<file path="config.mk">
export PLATFORM = ihp-sg13g2
export DESIGN_NAME = parking_gate_ctrl
export DESIGN_NICKNAME = d
export VERILOG_FILES = /design/src/rtl/parking_gate_ctrl.sv
export SDC_FILE = /design/constraint.sdc
export NUM_CORES = 1
export LEC_CHECK = 0
export BUFFER_PORTS_ARGS = -buffer_cell sg13g2_buf_2
export CAP_MARGIN = 40
export CORE_MARGIN = 18
export CORE_UTILIZATION = 35
export DETAILED_ROUTE_END_ITERATION = 8
export PLACE_DENSITY = 0.5
export REMOVE_ABC_BUFFERS = 1
export SYNTH_ARGS = -nofsm -noshare
export SYNTH_HDL_FRONTEND = slang
export SYNTH_SLANG_ARGS = --single-unit
</file>
<file path="constraint.sdc">
create_clock -name clk -period 1.3 [get_ports clk]
set_input_delay 0.39 -clock clk [delete_from_list [all_inputs] [get_ports clk]]
set_output_delay 0.39 -clock clk [all_outputs]
set_load 0.02 [all_outputs]
</file>
<file path="src/rtl/parking_gate_ctrl.sv">
`default_nettype none
// ============================================================================
// Module      : parking_gate_ctrl
// Description : Car-park entry gate controller for a single entry lane.
//               A car at the front sensor must present the correct keypad
//               password before the gate opens. Also tracks occupancy against
//               a capacity limit, abandons stalled sessions after a timeout,
//               and locks the lane out (with an alarm) after repeated wrong
//               passwords.
// Ports       : clk            - system clock, rising edge
//               rstn           - asynchronous active-low reset
//               front_sensor   - car present at entry
//               back_sensor    - car has passed the gate
//               exit_sensor    - car leaving (level, rising edge counted)
//               password       - keypad value, sampled when pass_valid=1
//               pass_valid     - one-cycle password strobe
//               green_LED      - gate open
//               red_LED        - stop / error / full
//               alarm          - lockout active
//               full           - occupancy == CAPACITY
//               occupancy      - cars currently parked
//               display_screen - status code
// Revision    : 1.0 - initial release
// ============================================================================
module parking_gate_ctrl #(
  parameter int                PASS_W      = 4,
  parameter logic [PASS_W-1:0] PASSWORD    = 4'hA,
  parameter int                CAPACITY    = 8,
  parameter int                CNT_W       = 4,
  parameter int                TIMEOUT_CYC = 16,
  parameter int                MAX_TRIES   = 3,
  parameter int                LOCKOUT_CYC = 32
) (
  input  logic              clk,
  input  logic              rstn,
  input  logic              front_sensor,
  input  logic              back_sensor,
  input  logic              exit_sensor,
  input  logic [PASS_W-1:0] password,
  input  logic              pass_valid,
  output logic              green_LED,
  output logic              red_LED,
  output logic              alarm,
  output logic              full,
  output logic [CNT_W-1:0]  occupancy,
  output logic [3:0]        display_screen
);

  // One timer serves both the session timeouts and the lockout period.
  localparam int c_TMR_MAX = (TIMEOUT_CYC > LOCKOUT_CYC) ? TIMEOUT_CYC : LOCKOUT_CYC;
  localparam int c_TMR_W   = $clog2(c_TMR_MAX + 1);
  localparam int c_TRY_W   = $clog2(MAX_TRIES + 1);

  localparam logic [c_TMR_W-1:0] c_TIMEOUT_LAST = c_TMR_W'(TIMEOUT_CYC - 1);
  localparam logic [c_TMR_W-1:0] c_LOCKOUT_LAST = c_TMR_W'(LOCKOUT_CYC - 1);
  localparam logic [c_TRY_W-1:0] c_TRY_LIMIT    = c_TRY_W'(MAX_TRIES);
  localparam logic [CNT_W-1:0]   c_CAP          = CNT_W'(CAPACITY);

  // State encoding doubles as the display code for every state.
  typedef enum logic [2:0] {
    S_IDLE       = 3'd0,
    S_WAIT_PASS  = 3'd1,
    S_RIGHT_PASS = 3'd2,
    S_WRONG_PASS = 3'd3,
    S_STOP       = 3'd4,
    S_LOCKOUT    = 3'd5
  } state_t;

  state_t               r_state, w_state_nxt;
  logic [c_TMR_W-1:0]   r_timer, w_timer_nxt;
  logic [c_TRY_W-1:0]   r_tries, w_tries_nxt;
  logic [CNT_W-1:0]     r_occ, w_occ_nxt;
  logic                 r_full;
  logic                 r_exit_q;

  logic                 w_pass_ok;
  logic                 w_pass_bad;
  logic [c_TRY_W-1:0]   w_tries_inc;
  state_t               w_wrong_state;
  logic                 w_entry;
  logic                 w_exit_edge;

  assign w_pass_ok     = pass_valid && (password == PASSWORD);
  assign w_pass_bad    = pass_valid && (password != PASSWORD);
  assign w_tries_inc   = r_tries + 1'b1;
  assign w_wrong_state = (w_tries_inc == c_TRY_LIMIT) ? S_LOCKOUT : S_WRONG_PASS;
  assign w_exit_edge   = exit_sensor && !r_exit_q;

  // --------------------------------------------------------------------------
  // State register and counters
  // --------------------------------------------------------------------------
  always_ff @(posedge clk or negedge rstn) begin
    if (!rstn) begin
      r_state  <= S_IDLE;
      r_timer  <= '0;
      r_tries  <= '0;
      r_occ    <= '0;
      r_full   <= 1'b0;
      r_exit_q <= 1'b0;
    end else begin
      r_state  <= w_state_nxt;
      r_timer  <= w_timer_nxt;
      r_tries  <= w_tries_nxt;
      r_occ    <= w_occ_nxt;
      r_full   <= (w_occ_nxt == c_CAP);
      r_exit_q <= exit_sensor;
    end
  end

  // --------------------------------------------------------------------------
  // Next-state logic
  // --------------------------------------------------------------------------
  always_comb begin
    w_state_nxt = r_state;
    w_timer_nxt = r_timer;
    w_tries_nxt = r_tries;
    w_entry     = 1'b0;

    case (r_state)
      S_IDLE: begin
        if (front_sensor && !r_full) begin
          w_state_nxt = S_WAIT_PASS;
          w_timer_nxt = '0;
          w_tries_nxt = '0;
        end
      end

      S_WAIT_PASS, S_WRONG_PASS: begin
        if (w_pass_ok) begin
          w_state_nxt = S_RIGHT_PASS;
          w_timer_nxt = '0;
        end else if (w_pass_bad) begin
          w_state_nxt = w_wrong_state;
          w_tries_nxt = w_tries_inc;
          w_timer_nxt = '0;
        end else if (r_timer == c_TIMEOUT_LAST) begin
          w_state_nxt = S_IDLE;
          w_tries_nxt = '0;
          w_timer_nxt = '0;
        end else begin
          w_timer_nxt = r_timer + 1'b1;
        end
      end

      S_RIGHT_PASS: begin
        if (back_sensor) begin
          w_entry     = 1'b1;
          w_tries_nxt = '0;
          w_timer_nxt = '0;
          // A car still at the front sensor as the first one passes is a
          // tailgater: hold it at STOP until it presents its own password.
          w_state_nxt = front_sensor ? S_STOP : S_IDLE;
        end else if (r_timer == c_TIMEOUT_LAST) begin
          w_state_nxt = S_IDLE;
          w_timer_nxt = '0;
        end else begin
          w_timer_nxt = r_timer + 1'b1;
        end
      end

      S_STOP: begin
        // The tailgater may have filled the park; never open onto a full park.
        if (w_pass_ok) begin
          w_state_nxt = r_full ? S_IDLE : S_RIGHT_PASS;
          w_timer_nxt = '0;
        end else if (w_pass_bad) begin
          w_state_nxt = w_wrong_state;
          w_tries_nxt = w_tries_inc;
          w_timer_nxt = '0;
        end
      end

      S_LOCKOUT: begin
        if (r_timer == c_LOCKOUT_LAST) begin
          w_state_nxt = S_IDLE;
          w_tries_nxt = '0;
          w_timer_nxt = '0;
        end else begin
          w_timer_nxt = r_timer + 1'b1;
        end
      end

      default: begin
        w_state_nxt = S_IDLE;
        w_timer_nxt = '0;
        w_tries_nxt = '0;
      end
    endcase
  end

  // --------------------------------------------------------------------------
  // Occupancy: simultaneous entry and exit cancel; both ends saturate.
  // --------------------------------------------------------------------------
  always_comb begin
    w_occ_nxt = r_occ;
    if (w_entry && !w_exit_edge) begin
      if (r_occ != c_CAP) begin
        w_occ_nxt = r_occ + 1'b1;
      end
    end else if (w_exit_edge && !w_entry) begin
      if (r_occ != '0) begin
        w_occ_nxt = r_occ - 1'b1;
      end
    end
  end

  // --------------------------------------------------------------------------
  // Moore outputs
  // --------------------------------------------------------------------------
  assign green_LED      = (r_state == S_RIGHT_PASS);
  assign red_LED        = (r_state == S_WRONG_PASS) || (r_state == S_STOP) ||
                          (r_state == S_LOCKOUT) || ((r_state == S_IDLE) && r_full);
  assign alarm          = (r_state == S_LOCKOUT);
  assign full           = r_full;
  assign occupancy      = r_occ;
  assign display_screen = ((r_state == S_IDLE) && r_full) ? 4'h6 : {1'b0, r_state};

endmodule
`default_nettype wire
</file>
==> results.cfg, run 1 <==
[grt]
grt-ovfl-total = 0
grt_start_max_net_pins = 9
grt_pass1_vias = 1237
grtUsageTotal_pct = 4.91
grt_pass1_wl_mm = 7.06
antenna_found_initial = 0

[die]
design.core.area_mm2 = 0.00588
die_y_um = 114
start_util_pct = 36.4
die_x_um = 114
rows = 20
ioPinCount = 22
die_area_mm2 = 0.0130
taps = 0

[sta]
drv_fanout = 0
holdWs_ns = 0.300
finalHoldViolations = 0
tightest_slew_ns = 0.243
skew_ns = 0.00433
slew_headroom_pct = 90.3
grt_setup_unrepaired = false
timing.final.crit_share_pct = 92.8
setup_violations = 0
period_needed_ns = 1.21
drv_slew = 0
max_freq_mhz = 828

[final_layout]
fillers = 378
area_growth_pct = 20.7
final_cells = 203
nNetsFinal = 212
drive_gt1_share_pct = 18.7
antenna_cells = 0

[route]
route.vias.total = 1220
first_pass_iters = 4
avgViaCountPerCell = 6.01
routedWlPerCell_um = 21.1
drcViolationCount = 0
wl_mm = 4.28
ant_nets = 0
drt_iter0_markers = 84

[setup_path]
slowest_stage = dfrbpq_2
critPathKind = reg2out
crit_chain = nor2_2 -> inv_2 -> o21ai_1 -> buf_2
r2r_slack_ns = 0.11
cp-end-kind = primary output
crit_required_ns = 0.91
critical_path_arrival_ns = 0.82
critPathMaxStageDelay_ns = 0.23
start_kind = flop
crit_fanout = 7

[clocking]
clock_latency_ns = 0.19
clock_path_buffers = 2
clock-sinks = 17
cts_tree = done
numCtsBuffers = 5
clk_pin_slew_ns = 0.04
cts-root-buf = buf_4
cts_max_level = 2
postCtsHoldBufs = 0

[logic_synthesis]
yosysTopAreaCellShare_pct = 39.0
ys_seq_area_share_pct = 39.0
synth_cells = 156
synth_cell_types = 28
yosys-top-cells-area = dfrbpq_1 (39%), o21ai_1 (7.2%), a21oi_1 (5.9%)
yosys.area.top_type = dfrbpq_1
syn_avg_cell_area_um2 = 13.7
mappedNetlistArea_mm2 = 0.00214
yosys_warnings = 1
ys_ff_latch = 17

[pwr]
p_leak_uw = 0.216
ir_drop_v = 0.00609
power_density_mw_per_mm2 = 862

[place]
place.detailed.hpwl_mm = 3.47
portBuffers = 20
routabilityCongestion = 0.486
place_inst = 190

[run]
cap_violations = 0

[min_path]
hp-class = reg2reg

[status]
run_status = finished clean
[cell families (layout without fill, tap and decap cells)]
logic type / after synthesis / in the layout / synth area share [%]
other cells: 1 / 1 / 0.340
xor+xnor: 1 / 1 / 0.679
compound gates: 45 / 45 / 21.3
simple gates: 72 / 72 / 31.2
mux: 3 / 3 / 2.55
flops: 17 / 17 / 39.0
buf+inv: 17 / 64 / 5.01
[area by class of cell]
| cell class | instances | area, µm² | area share (%) |
|---|---|---|---|
| Sequential cell | 17 | 838 | 32.5 |
| Timing Repair Buffer | 43 | 374 | 14.5 |
| Clock buffer | 5 | 72.6 | 2.81 |
| Clock inverter | 3 | 16.3 | 0.633 |
| Tie cell | 1 | 7.26 | 0.281 |
| Inverter | 13 | 72.6 | 2.81 |
| Multi-Input combinational cell | 121 | 1200 | 46.5 |
[per-layer routing]
layer   wire (µm)  vias to the layer above  GRT usage [%]
Metal5          0                        -              0
Metal4         97                        0              0
Metal3       1810                       30           7.56
Metal2       2370                      527           12.7
Metal1          -                      663              -
[flip-flops by register name (all words and copies together), names as in the netlist]
signal,flops
r_timer,6
occupancy,4
r_state,3
r_tries,2
full,1
r_exit_q,1
[critical path, delay by kind of cell (launching register included)]
kind            cells  cell delay [ns]
compound gates      1             0.10
buf+inv             2             0.18
flops               1             0.23
simple gates        1             0.12
[cell usage in the layout, fill, tap and decap left out, drive strengths merged]
cell / netlist / final
nand2: 10 / 10
mux2: 3 / 3
xnor2: 1 / 1
nand4: 5 / 5
nand3: 9 / 9
and2: 7 / 7
nor2b: 5 / 5
a22oi: 6 / 6
nand3b: 2 / 2
nor4: 1 / 1
a21oi: 14 / 14
or2: 1 / 1
tielo: 1 / 1
and4: 1 / 1
buf: 4 / 48
and3: 3 / 3
inv: 13 / 16
or3: 1 / 1
a221oi: 4 / 4
nor2: 13 / 13
nor3: 5 / 5
nand2b: 9 / 9
o21ai: 17 / 17
dfrbpq: 17 / 17
a21o: 4 / 4
[per-stage QoR]
stage	util [%]	TNS, ns	cell area (µm²)	setup WS [ns]	power, µW
after floorplan	-	0	2100	0.166	1580
after global placement	41.0	0	2410	0.00579	1890
after detailed placement	41.0	-0.0350	2410	-0.0226	1890
after CTS	42.9	0	2520	0.00774	2210
after global routing	43.9	0	2580	0.00900	2380
final	43.9	0	2580	0.0930	2230
[report_power, final]
part,switching [µW],internal [µW]
Sequential,99.2,922
Clock,130,148
Combinational,527,399
[cells in the mapped netlist]
master	number
nand3b_1	2
and4_2	1
a22oi_1	6
nand2_1	10
and3_1	3
a21oi_1	14
nor2b_1	5
nor2_2	2
a21o_1	4
or2_1	1
dfrbpq_1	17
nor4_1	1
nor3_2	1
and2_1	7
a221oi_1	4
tielo	1
buf_4	1
xnor2_1	1
nand3_1	9
inv_1	13
nor2_1	11
o21ai_1	17
nand2b_1	9
buf_1	3
nand4_1	5
nor3_1	4
mux2_1	3
or3_1	1
[worst paths after layout]
path                                              from                endpoint  cells after the start
worst max-delay path            r_state[1]$_DFFE_PN0P_       display_screen[2]                      4
worst max register to register  r_timer[2]$_DFFE_PN0P_  r_tries[1]$_DFFE_PN0P_                      5
max in group asynchronous                         rstn  r_timer[4]$_DFFE_PN0P_                      2
worst min-delay path            r_tries[0]$_DFFE_PN0P_  r_tries[1]$_DFFE_PN0P_                      2
worst min register to register  r_tries[0]$_DFFE_PN0P_  r_tries[1]$_DFFE_PN0P_                      2
min in group asynchronous                         rstn  r_state[2]$_DFFE_PN0P_                      1
[what timing repair did]
action	4_1_cts	5_1_grt
gates resized for setup	3	6
setup buffers	0	5
endpoints found under the setup margin	2	8
gates cloned	0	0
pin swaps	0	2
Power figures use the tool's default switching activity.
==> run 2: changes to the inputs <==
--- a/config.mk
+++ b/config.mk
@@ -10,6 +10,7 @@
 export CORE_MARGIN = 18
 export CORE_UTILIZATION = 35
 export DETAILED_ROUTE_END_ITERATION = 8
+export HOLD_SLACK_MARGIN = 0.02
 export PLACE_DENSITY = 0.5
 export REMOVE_ABC_BUFFERS = 1
 export SYNTH_ARGS = -nofsm -noshare
==> constraint.sdc (replaced) <==
create_clock -name clk -period 1.3 [get_ports clk]
set_input_delay 0.065 -clock clk [delete_from_list [all_inputs] [get_ports clk]]
set_output_delay 0.065 -clock clk [all_outputs]
set_load 0.02 [all_outputs]
==> run 2 against run 1 <==
Register-to-register slack barely moved. Global-route usage grew 0.097 points. Utilization is 1.5 points lower. Highest routed layer unchanged. Via count fell by 3.7%. Largest cell class unchanged. Die area is the same. Sequential cell count did not move. Fmax up 2.1%. Clock skew increased by 0.0054 ns.
==> results.cfg, run 2 (synthesis results as in run 1) <==
[route]
drt_iter0_markers = 77
ant_nets = 0
first_pass_iters = 4
wl_mm = 4.43
wl_metal4_um = 67
route.vias.total = 1175
metal3WireLength_mm = 1.91
wl_metal2_mm = 2.45
avgViaCountPerCell = 6.03
drcViolationCount = 0
routedWlPerCell_um = 22.7

[final_layout]
largest-register = r_timer
final_cell_mix = buf_2 (21), o21ai_1 (17), dfrbpq_1 (17), inv_1 (16), a21oi_1 (14)
antenna_cells = 0
area_growth_pct = 16.6
final_core_utilization_pct = 42.4
area.sequential_um2 = 833
final_common_cell = buf_2
largest_reg_flops = 6
nNetsFinal = 204
fillers = 385
final_cells = 195
drive_gt1_share_pct = 15.4
multi_input_area_mm2 = 0.00119
design_area_mm2 = 0.00249

[place]
routabilityCongestion = 0.486
placed_cell_area_mm2 = 0.00236
portBuffers = 20
place.detailed.hpwl_mm = 3.50
place_inst = 183

[pwr]
p_seq_share_pct = 47.5
internal_power_uw = 1400
power_switching_uw = 755
ir_drop_v = 0.00775
power_density_mw_per_mm2 = 867
p_sw_share_pct = 35.0
p_leak_uw = 0.219
p_comb_share_pct = 39.3
power.share.clock_pct = 13.2

[grt]
grt_pass1_vias = 1198
antenna_found_initial = 0
grtUsageTotal_pct = 5.01
grt_pass1_wl_mm = 7.11
grt-ovfl-total = 0
grt_start_max_net_pins = 9

[clocking]
post_cts_resized = 0
numCtsBuffers = 5
clock_path_buffers = 2
cts_max_level = 2
clk_pin_slew_ns = 0.05
clock-sinks = 17
cts_tree = done
clock_latency_ns = 0.19
cts-root-buf = buf_4

[setup_path]
rr_startpoint = r_timer[2]$_DFFE_PN0P_
start_kind = flop
critical_path_arrival_ns = 1.26
crit_fanout = 5
critPathLaunch = r_timer[2]$_DFFE_PN0P_
slowest_stage = a221oi_1
critPathMaxStageDelay_ns = 0.28
crit_required_ns = 1.38
critPathKind = reg2reg
crit_chain = and4_2 -> nand3_1 -> a221oi_1 -> and3_1 -> o21ai_1
cp-end-kind = flop

[sta]
timing.final.crit_share_pct = 91.0
setup_violations = 0
tightest_slew_ns = 0.252
skew_ns = 0.00975
max_freq_mhz = 846
setup_tns_ns = 0
holdWs_ns = 0.0960
slew_headroom_pct = 90.0
period_needed_ns = 1.18
finalHoldViolations = 0
drv_slew = 0
grt_setup_unrepaired = false
drv_fanout = 0

[die]
die_x_um = 114
start_util_pct = 36.4
taps = 0
ioPinCount = 22
rows = 20
design.core.area_mm2 = 0.00588
die_area_mm2 = 0.0130
die_y_um = 114

[min_path]
hp-class = in2reg
hold_start = front_sensor

[status]
run_status = finished clean

[run]
cap_violations = 0
## run 2: cell types whose count changed in the layout (fill, tap and decap cells not counted), sizes merged
cell,change
dlygate4sd3,+1
buf,-9
## run 2: path summary, 6_finish.rpt
check	to	slack [ns]	cells past startpoint
setup / recovery	r_tries[1]$_DFFE_PN0P_	0.12	5
hold / removal	r_state[2]$_DFFE_PN0P_	0.1	3
setup reg to reg	r_tries[1]$_DFFE_PN0P_	0.12	5
hold reg to reg	r_tries[1]$_DFFE_PN0P_	0.31	2
max in group asynchronous	r_timer[2]$_DFFE_PN0P_	0.89	2
min in group asynchronous	full$_DFF_PN0_	0.11	1
## run 2: layer usage
layer / global-route usage (%) / vias up / part of all wire (%)
Metal5: 0 / - / 0
Metal4: 0 / 0 / 1.5
Metal2: 13.0 / 514 / 55
Metal1: - / 646 / -
Metal3: 7.68 / 15 / 43
## run 2: metrics by stage
step / total power, µW / setup WS (ns)
floorplan: 1580 / 0.199
global placement: 1870 / 0.130
detailed placement: 1880 / 0.0844
CTS: 2170 / 0.0770
global route: 2310 / 0.00222
finish: 2160 / 0.117
## run 2: final cells by class
| class | instances | share of cell area, % |
|---|---|---|
| inverters | 13 | 2.84 |
| clock buffers | 5 | 2.91 |
| multi-input cells | 121 | 47.8 |
| clock inverters | 3 | 0.655 |
| tie cells | 1 | 0.291 |
| flip-flops and latches | 17 | 33.4 |
| repair buffers | 35 | 12.1 |
## run 2: what timing repair did
action / CTS / global route
hold endpoints to repair: 1 / 0
hold buffers: 1 / 0
setup buffers: 0 / 3
endpoints found under the setup margin: 0 / 2
## run 2: critical path, delay by kind of cell, from the launching register on
family | cells | cell delay (ns)
simple gates | 3 | 0.54
flops | 1 | 0.22
compound gates | 2 | 0.33
## run 2: power groups by stage
| stage | clock (µW) | sequential, µW | combinational [µW] |
|---|---|---|---|
| 2_1_floorplan | 0 | 1070 | 514 |
| 3_3_place_gp | 0 | 1030 | 835 |
| 3_5_place_dp | 0 | 1040 | 846 |
| 4_1_cts | 294 | 1030 | 852 |
| 5_1_grt | 319 | 1050 | 941 |
| 6_report | 285 | 1030 | 848 |
==> run 3: changes to the inputs <==
--- a/config.mk
+++ b/config.mk
@@ -8,10 +8,9 @@
 export BUFFER_PORTS_ARGS = -buffer_cell sg13g2_buf_2
 export CAP_MARGIN = 40
 export CORE_MARGIN = 18
-export CORE_UTILIZATION = 35
+export CORE_UTILIZATION = 40
 export DETAILED_ROUTE_END_ITERATION = 8
-export HOLD_SLACK_MARGIN = 0.02
-export PLACE_DENSITY = 0.5
+export PLACE_DENSITY = 0.56
 export REMOVE_ABC_BUFFERS = 1
 export SYNTH_ARGS = -nofsm -noshare
 export SYNTH_HDL_FRONTEND = slang
==> run 3 against run 2 <==
Via count up 4.2%. Global-route usage is 0.15 points higher. Sequential power about the same. Die area fell by 8.6%. Non-clock buffer count decreased by 3. First-iteration DRC count is 34% higher. Combinational power shrank 1%. Hold slack worse by 0.0021 ns. Sequential share of layout area grew 0.32 points. Count of clock-buffer cells in the layout did not move. Clock skew fell by 0.0057 ns. Critical endpoint is now r_tries[0]$_DFFE_PN0P_. Largest power group unchanged.
==> results.cfg, run 3 (synthesis results as in run 1) <==
[status]
run_status = finished clean

[clocking]
postCtsHoldBufs = 1
cts_tree = done
post_cts_resized = 0
clock_path_buffers = 2
cts_max_level = 2
cts_setup_buffers = 0
clk_pin_slew_ns = 0.04
clock_latency_ns = 0.19
numCtsBuffers = 5
cts-root-buf = buf_4
clock-sinks = 17

[pwr]
ir_drop_v = 0.00694
power_uw = 2150
power_density_mw_per_mm2 = 871
p_leak_uw = 0.179

[grt]
grt_pass1_vias = 1164
grt-ovfl-total = 0
grtUsageTotal_pct = 5.16
antenna_found_initial = 0
grt_start_max_net_pins = 9
grt_pass1_wl_mm = 6.93

[die]
taps = 0
rows = 19
die_area_mm2 = 0.0119
design.core.area_mm2 = 0.00521
die_x_um = 109
start_util_pct = 41.1
ioPinCount = 22
die_y_um = 109

[setup_path]
critPathMaxStageDelay_ns = 0.23
critical_path_arrival_ns = 1.24
slowest_stage = and4_2
crit_required_ns = 1.36
start_kind = flop
crit_chain = and4_2 -> nand3_1 -> a221oi_1 -> nand4_1 -> o21ai_1
critPathKind = reg2reg
cp-end-kind = flop
crit_buf_inv = 0
critPathTopFamily = simple AND/OR/NAND/NOR gates
crit_fanout = 5

[sta]
slew_headroom_pct = 90.8
drv_slew = 0
grt_setup_unrepaired = false
tightest_slew_ns = 0.231
max_freq_mhz = 849
setup_tns_ns = 0
period_needed_ns = 1.18
timing.final.crit_share_pct = 90.6
drv_fanout = 0
setup_violations = 0
finalHoldViolations = 0
skew_ns = 0.00408

[final_layout]
fillers = 327
antenna_cells = 0
drive_gt1_share_pct = 15.1
area_growth_pct = 15.4
largest-register = r_timer
final_cell_mix = buf_2 (20), o21ai_1 (17), dfrbpq_1 (17), inv_1 (16), a21oi_1 (14)
nNetsFinal = 201
final_cells = 192
final_common_cell = buf_2
largest_reg_flops = 6

[route]
metal3WireLength_mm = 1.82
drcViolationCount = 0
top_layer = Metal4
wl_metal2_mm = 2.34
wl_mm = 4.32
avgViaCountPerCell = 6.38
routedWlPerCell_um = 22.5
drt_iter0_markers = 103
route.vias.total = 1224
wl_metal4_um = 156
first_pass_iters = 4
ant_nets = 0

[place]
place_inst = 183
place.detailed.hpwl_mm = 3.54
portBuffers = 20
routabilityCongestion = 0.495

[min_path]
hp-class = in2async

[run]
cap_violations = 0
[run 3: area by class of cell]
cell class | count | area (µm²) | area share [%]
repair buffers | 32 | 278 | 11.3
tie cells | 1 | 7.26 | 0.294
clock buffers | 5 | 72.6 | 2.94
inverters | 13 | 70.8 | 2.87
multi-input cells | 121 | 1190 | 48.2
clock inverters | 3 | 16.3 | 0.662
flip-flops and latches | 17 | 833 | 33.8
[run 3: path summary, 6_finish.rpt]
| path | end | slack [ns] | cells after the start | from |
|---|---|---|---|---|
| setup / recovery | r_tries[0]$_DFFE_PN0P_ | 0.12 | 5 | r_timer[2]$_DFFE_PN0P_ |
| hold reg to reg | occupancy[1]$_DFF_PN0_ | 0.29 | 1 | occupancy[1]$_DFF_PN0_ |
| max in group asynchronous | occupancy[0]$_DFF_PN0_ | 0.99 | 2 | rstn |
| hold / removal | occupancy[3]$_DFF_PN0_ | 0.09 | 1 | rstn |
| setup reg to reg | r_tries[0]$_DFFE_PN0P_ | 0.12 | 5 | r_timer[2]$_DFFE_PN0P_ |
| min in group clk | r_state[2]$_DFFE_PN0P_ | 0.13 | 3 | front_sensor |
[run 3: where the power goes]
part | internal (µW) | switching, µW
combinational | 337 | 501
clock | 148 | 130
sequential | 914 | 118
[run 3: metrics by stage]
| stage | hold slack, ns | util (%) | cell area [µm²] | setup slack [ns] |
|---|---|---|---|---|
| after detailed placement | 0.175 | 45.4 | 2360 | 0.128 |
| after global placement | 0.170 | 45.4 | 2360 | 0.175 |
| final | 0.0939 | 47.4 | 2470 | 0.123 |
| after floorplan | 0.0972 | - | 2100 | 0.199 |
| after CTS | 0.0968 | 47.4 | 2470 | 0.121 |
| after global routing | 0.0883 | 47.4 | 2470 | 0.0293 |
[run 3: metal layers]
| layer | up-vias | global-route usage, % |
|---|---|---|
| Metal1 | 638 | - |
| Metal2 | 551 | 13.7 |
| Metal3 | 35 | 7.69 |
| Metal4 | 0 | 0 |
| Metal5 | - | 0 |
